--- config.mk ---
export PLATFORM = asap7
export DESIGN_NAME = pipeline_hazard_ctrl_flat
export DESIGN_NICKNAME = d
export VERILOG_FILES = /design/src/rtl/pipeline_hazard_ctrl_if.sv /design/src/rtl/pipeline_hazard_ctrl.sv /design/src/flat_wrapper.sv
export SDC_FILE = /design/constraint.sdc
export NUM_CORES = 1
export LEC_CHECK = 0
export CAP_MARGIN = 20
export CORE_MARGIN = 1
export CORE_UTILIZATION = 56
export CORNER = TC
export DETAILED_ROUTE_END_ITERATION = 10
export DONT_BUFFER_PORTS = 1
export PLACE_DENSITY = 0.77
export SKIP_CTS_REPAIR_TIMING = 1
export SLEW_MARGIN = 10
export SYNTH_ARGS = -nofsm -noshare
export SYNTH_HDL_FRONTEND = slang
export SYNTH_SLANG_ARGS = --single-unit
--- constraint.sdc ---
# times in ps, capacitances in fF
create_clock -name clk -period 240 [get_ports clk]
set_input_delay 48 -clock clk [delete_from_list [all_inputs] [get_ports clk]]
set_output_delay 48 -clock clk [all_outputs]
set_load 0.5 [all_outputs]
--- src/rtl/pipeline_hazard_ctrl_if.sv ---
// Hazard-control bus: ID source operands, per-stage destinations, branch events and pipeline controls.
// The stall_cnt member exists only when PIPE_STALL_CNT_EN is defined.
interface pipeline_hazard_ctrl_if;
   logic [4:0]  id_rs1;
   logic [4:0]  id_rs2;
   logic        id_use_rs1;
   logic        id_use_rs2;
   logic [4:0]  ex_rd;
   logic [4:0]  mem_rd;
   logic [4:0]  wb_rd;
   logic        ex_rf_le;
   logic        mem_rf_le;
   logic        wb_rf_le;
   logic        ex_load;
   logic        br_valid;
   logic        br_annul;
   logic        pc_le;
   logic        npc_le;
   logic        ifid_le;
   logic        cu_nop;
   logic [1:0]  fwd_a;
   logic [1:0]  fwd_b;
`ifdef PIPE_STALL_CNT_EN
   logic [15:0] stall_cnt;
`endif

   // The pipeline datapath is the master; the hazard controller is the slave.
   modport master (
`ifdef PIPE_STALL_CNT_EN
      input  stall_cnt,
`endif
      output id_rs1, id_rs2, id_use_rs1, id_use_rs2,
      output ex_rd, mem_rd, wb_rd, ex_rf_le, mem_rf_le, wb_rf_le,
      output ex_load, br_valid, br_annul,
      input  pc_le, npc_le, ifid_le, cu_nop, fwd_a, fwd_b
   );

   modport slave (
`ifdef PIPE_STALL_CNT_EN
      output stall_cnt,
`endif
      input  id_rs1, id_rs2, id_use_rs1, id_use_rs2,
      input  ex_rd, mem_rd, wb_rd, ex_rf_le, mem_rf_le, wb_rf_le,
      input  ex_load, br_valid, br_annul,
      output pc_le, npc_le, ifid_le, cu_nop, fwd_a, fwd_b
   );
endinterface

--- src/rtl/pipeline_hazard_ctrl.sv ---
// Pipeline hazard controller: operand forwarding, load-use stall and delay-slot annul bubbles.
// Optional feature: define PIPE_STALL_CNT_EN to add a saturating bubble counter (stall_cnt).
module pipeline_hazard_ctrl (
   input logic                   clk,
   input logic                   clr,
   pipeline_hazard_ctrl_if.slave hz
);

   typedef enum logic [1:0] {
      RUN      = 2'd0,
      LD_STALL = 2'd1,
      ANNUL    = 2'd2
   } state_t;

   state_t r_state;
   state_t w_nextState;
   logic   r_pending;
   logic   w_nextPending;
   logic   w_loadUse;
   logic   w_brAnnul;
   logic   w_annulDue;
   logic   w_holdFetch;
   logic   w_bubble;
   logic   w_src1Hit;
   logic   w_src2Hit;

   // Nearest producing stage wins; register 0 is hard-wired and never forwarded.
   function automatic logic [1:0] fwdSel(
      input logic [4:0] rs,
      input logic       readsSrc,
      input logic [4:0] exRd,
      input logic       exLe,
      input logic [4:0] memRd,
      input logic       memLe,
      input logic [4:0] wbRd,
      input logic       wbLe
   );
      logic [1:0] sel;
      sel = 2'b00;
      if (readsSrc && (rs != 5'd0)) begin
         if (exLe && (exRd == rs)) begin
            sel = 2'b01;
         end else if (memLe && (memRd == rs)) begin
            sel = 2'b10;
         end else if (wbLe && (wbRd == rs)) begin
            sel = 2'b11;
         end
      end
      return sel;
   endfunction

   always_comb begin
      hz.fwd_a = fwdSel(hz.id_rs1, hz.id_use_rs1, hz.ex_rd, hz.ex_rf_le,
                        hz.mem_rd, hz.mem_rf_le, hz.wb_rd, hz.wb_rf_le);
      hz.fwd_b = fwdSel(hz.id_rs2, hz.id_use_rs2, hz.ex_rd, hz.ex_rf_le,
                        hz.mem_rd, hz.mem_rf_le, hz.wb_rd, hz.wb_rf_le);
   end

   always_comb begin
      w_src1Hit = hz.id_use_rs1 && (hz.id_rs1 == hz.ex_rd);
      w_src2Hit = hz.id_use_rs2 && (hz.id_rs2 == hz.ex_rd);
      w_loadUse = hz.ex_load && hz.ex_rf_le && (hz.ex_rd != 5'd0) && (w_src1Hit || w_src2Hit);
      w_brAnnul = hz.br_valid && hz.br_annul;
      w_annulDue = r_pending || w_brAnnul;
   end

   always_ff @(posedge clk) begin
      if (!clr) begin
         r_state   <= RUN;
         r_pending <= 1'b0;
      end else begin
         r_state   <= w_nextState;
         r_pending <= w_nextPending;
      end
   end

   // A stall defers any annul into the pending bit; entering ANNUL always consumes it.
   always_comb begin
      w_nextState   = r_state;
      w_nextPending = r_pending;
      w_holdFetch   = 1'b0;
      w_bubble      = 1'b0;
      case (r_state)
         RUN: begin
            if (w_loadUse) begin
               w_holdFetch   = 1'b1;
               w_bubble      = 1'b1;
               w_nextState   = LD_STALL;
               w_nextPending = w_annulDue;
            end else if (w_annulDue) begin
               w_nextState   = ANNUL;
               w_nextPending = 1'b0;
            end
         end
         LD_STALL: begin
            if (w_annulDue) begin
               w_nextState   = ANNUL;
               w_nextPending = 1'b0;
            end else begin
               w_nextState   = RUN;
            end
         end
         ANNUL: begin
            w_bubble = 1'b1;
            if (w_annulDue) begin
               w_nextState   = ANNUL;
               w_nextPending = 1'b0;
            end else begin
               w_nextState   = RUN;
            end
         end
         default: begin
            w_nextState   = RUN;
            w_nextPending = 1'b0;
         end
      endcase
   end

   // While clr is low the front end keeps loading but the control bus is held as a bubble.
   always_comb begin
      hz.pc_le   = clr ? ~w_holdFetch : 1'b1;
      hz.npc_le  = clr ? ~w_holdFetch : 1'b1;
      hz.ifid_le = clr ? ~w_holdFetch : 1'b1;
      hz.cu_nop  = clr ? w_bubble     : 1'b1;
   end

`ifdef PIPE_STALL_CNT_EN
   logic [15:0] r_stallCnt;

   always_ff @(posedge clk) begin
      if (!clr) begin
         r_stallCnt <= 16'd0;
      end else if (hz.cu_nop && (r_stallCnt != 16'hFFFF)) begin
         r_stallCnt <= r_stallCnt + 16'd1;
      end
   end

   assign hz.stall_cnt = r_stallCnt;
`endif

endmodule

--- src/flat_wrapper.sv ---
// flat-port wrapper written by rule: the top's interface ports become plain ports
module pipeline_hazard_ctrl_flat 
  (clk, clr, hz_id_rs1, hz_id_rs2, hz_id_use_rs1, hz_id_use_rs2, hz_ex_rd, hz_mem_rd, hz_wb_rd, hz_ex_rf_le, hz_mem_rf_le, hz_wb_rf_le, hz_ex_load, hz_br_valid, hz_br_annul, hz_pc_le, hz_npc_le, hz_ifid_le, hz_cu_nop, hz_fwd_a, hz_fwd_b);
  pipeline_hazard_ctrl_if hz_i ();
  input logic clk;
  input logic clr;
  input wire logic [$bits(hz_i.id_rs1)-1:0] hz_id_rs1;
  input wire logic [$bits(hz_i.id_rs2)-1:0] hz_id_rs2;
  input wire logic [$bits(hz_i.id_use_rs1)-1:0] hz_id_use_rs1;
  input wire logic [$bits(hz_i.id_use_rs2)-1:0] hz_id_use_rs2;
  input wire logic [$bits(hz_i.ex_rd)-1:0] hz_ex_rd;
  input wire logic [$bits(hz_i.mem_rd)-1:0] hz_mem_rd;
  input wire logic [$bits(hz_i.wb_rd)-1:0] hz_wb_rd;
  input wire logic [$bits(hz_i.ex_rf_le)-1:0] hz_ex_rf_le;
  input wire logic [$bits(hz_i.mem_rf_le)-1:0] hz_mem_rf_le;
  input wire logic [$bits(hz_i.wb_rf_le)-1:0] hz_wb_rf_le;
  input wire logic [$bits(hz_i.ex_load)-1:0] hz_ex_load;
  input wire logic [$bits(hz_i.br_valid)-1:0] hz_br_valid;
  input wire logic [$bits(hz_i.br_annul)-1:0] hz_br_annul;
  output wire logic [$bits(hz_i.pc_le)-1:0] hz_pc_le;
  output wire logic [$bits(hz_i.npc_le)-1:0] hz_npc_le;
  output wire logic [$bits(hz_i.ifid_le)-1:0] hz_ifid_le;
  output wire logic [$bits(hz_i.cu_nop)-1:0] hz_cu_nop;
  output wire logic [$bits(hz_i.fwd_a)-1:0] hz_fwd_a;
  output wire logic [$bits(hz_i.fwd_b)-1:0] hz_fwd_b;
  assign hz_i.id_rs1 = hz_id_rs1;
  assign hz_i.id_rs2 = hz_id_rs2;
  assign hz_i.id_use_rs1 = hz_id_use_rs1;
  assign hz_i.id_use_rs2 = hz_id_use_rs2;
  assign hz_i.ex_rd = hz_ex_rd;
  assign hz_i.mem_rd = hz_mem_rd;
  assign hz_i.wb_rd = hz_wb_rd;
  assign hz_i.ex_rf_le = hz_ex_rf_le;
  assign hz_i.mem_rf_le = hz_mem_rf_le;
  assign hz_i.wb_rf_le = hz_wb_rf_le;
  assign hz_i.ex_load = hz_ex_load;
  assign hz_i.br_valid = hz_br_valid;
  assign hz_i.br_annul = hz_br_annul;
  assign hz_pc_le = hz_i.pc_le;
  assign hz_npc_le = hz_i.npc_le;
  assign hz_ifid_le = hz_i.ifid_le;
  assign hz_cu_nop = hz_i.cu_nop;
  assign hz_fwd_a = hz_i.fwd_a;
  assign hz_fwd_b = hz_i.fwd_b;
  pipeline_hazard_ctrl u_core (.clk(clk), .clr(clr), .hz(hz_i));
endmodule
==> flow_metrics.tcl, run 1 <==
set metrics [dict create \
    status "complete, no violations" \
    ys_seq_area_share_pct 8.30 \
    drv_slew 0 \
    clk_pin_slew_ps 9 \
    setup-violations-final 0 \
    fillers 97 \
    arrival_ps 191 \
    crit_required_ps 192 \
    path_cells "XOR2x2 > OR4x1 > OR3x1 > NAND2x1 > AND4x1" \
    wl_m2_um 65 \
    grt_max_degree 6 \
    stdcell_area_um2 11.6 \
    worst_path_max_delay_cell "OR4x1" \
    cts_buffers 3 \
    holdPathEnd "u_core.r_pending$_SDFF_PN0_" \
    fin_crit_ps 239 \
    ir_worst_vdd_mv 3.38 \
    die_area_um2 40.2 \
    drt_iter0_markers 31 \
    fmax_ghz 4.18 \
    r2r_cells 3 \
    syn2layout_area_growth_pct 10.2 \
    antenna_cells 0 \
    wl_m4_um 39 \
    rsz0062_at_grt "yes" \
    cts_htree_levels 1 \
    startpoint_type "input port" \
    wl_per_cell_um 1.84 \
    async_flop_share_pct 0 \
    crit_family "simple AND/OR/NAND/NOR gates" \
    critPathKind "in -> out" \
    p_per_area_nw_per_um2 6170 \
    r2r-start "u_core.r_state[0]$_SDFFE_PN0P_" \
    finClkSkew_ps 1.31 \
    power.leakage_nw 8.45 \
    fin_nets 118 \
    io_pins 43 \
    grt_pass1_wl_um 339 \
    route.detailed.drc 0 \
    ys_seq_elements 3 \
    grt_pass1_vias 792 \
    via_count 724 \
    hold_path_class "in -> reg" \
    fin_ws_ps 0.800 \
    reg2reg_slack_ps 71 \
    crit_path_end_kind "output port" \
    place_congestion 0.502 \
    detail-route-antenna-nets 0 \
    synth_top_flop_cell "DFFHQNx1" \
    worstMarginPinSlew_ps 33.2 \
    insertion_delay_ps 34 \
    die_y_um 6.34 \
    die_w_um 6.34 \
    cts_tree "done" \
    start_util_pct 61.0 \
    crit_buf_inv 0 \
    post-dp-hpwl_um 192 \
    rows 15 \
    port_buffers 0 \
    syn_nets 115 \
    dp_slack_ps 0.103 \
    grt_util_all_layers_pct 6.58 \
    drive_above_1_share_pct 48.8 \
    synthCells 80 \
    cts_sinks 3 \
    timing.rr.end "u_core.r_pending$_SDFF_PN0_" \
    clockRootBuffer "BUFx2" \
    coreArea_um2 17.3 \
    finalCritPeriodShare_pct 99.7 \
    max_slew_margin_pct 89.6 \
    max_cap_violations 0 \
    holdPathStages 1 \
    worstPathMaxFanout 2 \
    cpPeakStageDelay_ps 39 \
    wl_m3_um 80 \
    syn_area_um2 10.5 \
    min-delay-start "clr" \
    hold_slack_ps 14.5 \
    hold_viol_final 0 \
    ys_warn_count 1 \
    cts_max_path_buffers 2 \
    syn_avg_cell_area_um2 0.132 \
    viasPerCell 6.46 \
    synth_cell_types 25 \
    placed_area_um2 11.3 \
    drt_first_pass_iters 2 \
    drt_wl_total_um 206 \
    grt_overflow 0 \
]
[synth_stat cells (all sizes together) (3+ instances only)]
cell | instances | share of area, %
AND2 | 3 | 2.5
AND3 | 5 | 5.4
AND4 | 3 | 2.9
DFFHQN | 3 | 8.3
INV | 7 | 2.9
NAND2 | 6 | 5.0
OA211 | 3 | 3.3
OR5 | 3 | 3.3
XNOR2 | 16 | 25
XOR2 | 12 | 18
[worst max-delay path by stage]
stage	from	endpoint	cells after the start
finish	hz_wb_rd[4]	hz_fwd_a[1]	5
global route	hz_wb_rd[4]	hz_fwd_a[1]	5
CTS	hz_wb_rd[4]	hz_fwd_a[1]	5
detailed placement	hz_wb_rd[4]	hz_fwd_a[1]	5
global placement	hz_wb_rd[4]	hz_fwd_a[1]	5
floorplan	hz_ex_rd[3]	hz_npc_le	6
[placed cells by master (no fill, tap or decap), types with 3 or more instances in the layout]
cell type,Yosys,routed
AND3x1,3,3
AND4x1,3,3
BUFx2,2,4
NAND2x1,6,5
AND2x2,3,3
OA211x2,3,3
OR5x1,3,3
INVx1,7,7
XNOR2x2,11,11
XOR2x2,12,12
XNOR2x1,5,5
DFFHQNx1,3,3
[flip-flops by register name (all words and copies together), names as in the netlist]
name	count
u_core.r_state	2
u_core.r_pending	1
[routing by layer]
layer / vias up / share of wire [%] / GRT usage (%)
M7: - / 0 / 0
M6: 0 / 0 / 0
M5: 0 / 10 / 3.69
M4: 19 / 19 / 6.08
M3: 69 / 39 / 11.3
M2: 358 / 32 / 11.8
M1: 278 / - / -
[through the flow]
stage | std cells | setup TNS (ps) | power (mW) | utilization [%]
4_1_cts | 112 | -0.244 | 0.0720 | 67.3
6_report | 112 | 0 | 0.0717 | 67.3
5_1_grt | 112 | -2.43 | 0.0740 | 67.3
3_3_place_gp | 108 | 0 | 0.0472 | 65.6
3_5_place_dp | 108 | 0 | 0.0475 | 65.6
2_1_floorplan | 80 | -11.6 | 0.0461 | -
[final cells by class]
cell class              count  area [µm²]  area share, %
inverters                   7       0.306           2.63
multi-input cells          68        9.27           79.8
well taps                  30       0.875           7.53
clock buffers               4       0.292           2.51
flip-flops and latches      3       0.875           7.53
[where the power goes]
group / switching, mW / leakage, nW / internal [mW] / total [mW]
Combinational: 0.00988 / 7.52 / 0.0218 / 0.0317
Clock: 0.00797 / 0.273 / 0.0166 / 0.0246
Sequential: 0.000210 / 0.661 / 0.0153 / 0.0155
[logic make-up (layout without fill, tap and decap cells)]
group / count (synthesis) / after routing / synth area share (%)
AND/OR/NAND/NOR: 30 / 30 / 32.9
XOR/XNOR: 28 / 28 / 43.3
AO/OA/AOI/OAI: 10 / 10 / 11.2
buffers and inverters: 9 / 11 / 4.29
flip-flops: 3 / 3 / 8.30
No activity file was read; power rests on OpenSTA's default activity.
==> run 2: changes to the inputs <==
--- a/config.mk
+++ b/config.mk
@@ -5,6 +5,7 @@
 export SDC_FILE = /design/constraint.sdc
 export NUM_CORES = 1
 export LEC_CHECK = 0
+export ABC_AREA = 1
 export CAP_MARGIN = 20
 export CORE_MARGIN = 1
 export CORE_UTILIZATION = 56
==> run 2 against run 1 <==
Effect of this change:
- critical path depth unchanged
- register-to-register slack improved by 29 ps
- sequential cell count unchanged
- worst setup slack improved by 15 ps
- global-route usage about the same
- first-iteration DRC count decreased by 100%
- largest power group unchanged
==> flow_metrics.tcl, run 2 <==
set metrics [dict create \
    status "complete, no violations" \
    placed_area_um2 12.2 \
    syn_nets 123 \
    synth_top_cell_area_share_pct 28.2 \
    insertion_delay_ps 34 \
    cts_buffers 3 \
    die_w_um 6.51 \
    crit_path_end_kind "output port" \
    startpoint_type "input port" \
    fmax_ghz 4.46 \
    io_pins 43 \
    setup-violations-final 0 \
    critPathKind "in -> out" \
    arrival_ps 176 \
    yosysMostFrequentCell "XNOR2x2" \
    place_congestion 0.503 \
    rsz0062_at_grt "no" \
    drt_wl_total_um 210 \
    reg_top3 "u_core.r_state: 2 flops, u_core.r_pending: 1 flops" \
    via_count 718 \
    wl_m2_um 53 \
    power.leakage_nw 8.97 \
    viasPerCell 5.89 \
    fin_crit_ps 224 \
    route.detailed.drc 0 \
    synth_top_flop_cell "DFFHQNx1" \
    fin_ws_ps 15.9 \
    finalCritPeriodShare_pct 93.4 \
    hold_viol_final 0 \
    drt_iter0_markers 0 \
    cts_sinks 3 \
    coreArea_um2 19.4 \
    synth_top_area_cell "XNOR2x2" \
    holdPathEnd "u_core.r_state[1]$_SDFFE_PN0P_" \
    largest_reg_flops 2 \
    die_y_um 6.51 \
    drt_first_pass_iters 1 \
    worstPathMaxFanout 5 \
    cts_htree_levels 1 \
    max_cap_violations 0 \
    port_buffers 0 \
    stdcell_area_um2 12.5 \
    cts_max_path_buffers 2 \
    grt_overflow 0 \
    rows 16 \
    reg2reg_slack_ps 99 \
    drv_slew 0 \
    hold_slack_ps 14.4 \
    ys_warn_count 1 \
    power_mw 0.0771 \
    grt_util_all_layers_pct 6.55 \
    grt_pass1_vias 788 \
    synthCells 88 \
    timing.rr.end "u_core.r_pending$_SDFF_PN0_" \
    wl_per_cell_um 1.72 \
    holdPathStages 2 \
    regMostFlops "u_core.r_state" \
    fillers 120 \
    layout_commonest_cell "XNOR2x2" \
    drive_above_1_share_pct 53.3 \
    ys_seq_area_share_pct 7.68 \
    wl_m4_um 33 \
    die_area_um2 42.4 \
    min-delay-start "clr" \
    r2r-start "u_core.r_state[0]$_SDFFE_PN0P_" \
    cts_tree "done" \
    r2r_cells 3 \
    detail-route-antenna-nets 0 \
    synthTopCellsByArea "XNOR2x2, XOR2x2, DFFHQNx1" \
    layout_common_cells "XNOR2x2, XOR2x2, INVx1" \
    antenna_cells 0 \
    wl_m3_um 91 \
    ir_worst_vdd_mv 3.34 \
    synth_cell_types 23 \
    finClkSkew_ps 1.62 \
    syn2layout_area_growth_pct 9.47 \
    grt_pass1_wl_um 350 \
    crit_required_ps 192 \
    clk_pin_slew_ps 9 \
    synth_common_cells "XNOR2x2, XOR2x2, INVx1" \
    post-dp-hpwl_um 201 \
    start_util_pct 58.8 \
    fin_nets 126 \
    p_per_area_nw_per_um2 6190 \
    max_slew_margin_pct 84.3 \
    dp_slack_ps 16.5 \
    worstMarginPinSlew_ps 50.4 \
    clockRootBuffer "BUFx2" \
    syn_area_um2 11.4 \
    ys_seq_elements 3 \
    grt_max_degree 6 \
    async_flop_share_pct 0 \
    hold_path_class "in -> reg" \
    syn_avg_cell_area_um2 0.129 \
]
==> run 2: worst max path at each step <==
stage	cells past startpoint	startpoint	slack (ps)	endpoint
after floorplan	6	hz_ex_rd[4]	-0.07	hz_npc_le
after global placement	5	hz_ex_rd[4]	20	hz_pc_le
after detailed placement	5	hz_ex_rd[4]	16	hz_pc_le
after CTS	5	hz_ex_rd[4]	16	hz_pc_le
after global routing	5	hz_ex_rd[4]	12	hz_npc_le
final	5	hz_id_rs1[4]	16	hz_pc_le
==> run 2: layout make-up <==
type,instances,area [µm²],area share [%]
multi-input combinational,74,9.96,79.9
tap,32,0.933,7.49
sequential,3,0.875,7.02
inverter,9,0.408,3.27
clock buffer,4,0.292,2.34
==> run 2: logic make-up (layout without fill, tap and decap cells) <==
logic type	count (synthesis)	after routing	synth area share [%]
buffers and inverters	11	13	4.87
AO/OA/AOI/OAI	12	12	12.3
flip-flops	3	3	7.68
AND/OR/NAND/NOR	32	32	32.8
XOR/XNOR	30	30	42.4
==> run 2: per-stage QoR <==
stage	utilization (%)	TNS (ps)	instances
5_1_grt	64.4	0	122
3_3_place_gp	62.9	0	118
4_1_cts	64.4	0	122
6_report	64.4	0	122
2_1_floorplan	-	-0.145	88
3_5_place_dp	62.9	0	118
==> run 2: layer usage <==
metal / track usage [%] / part of all wire [%]
M2: 10.3 / 25
M3: 12.8 / 43
M4: 3.80 / 16
M5: 5.53 / 15
M6: 0 / 0
M7: 0 / 0
==> run 2: worst max-delay path: stages <==
cell and delay [ps]:
XOR2x2 31, NOR3x1 20, NAND3x1 19, AOI21x1 26
NAND3x2 30
==> run 2: power breakdown <==
part,internal (mW),switching [mW],leakage [nW]
Clock,0.0166,0.00777,0.273
Sequential,0.0153,0.000230,0.661
Combinational,0.0247,0.0125,8.03
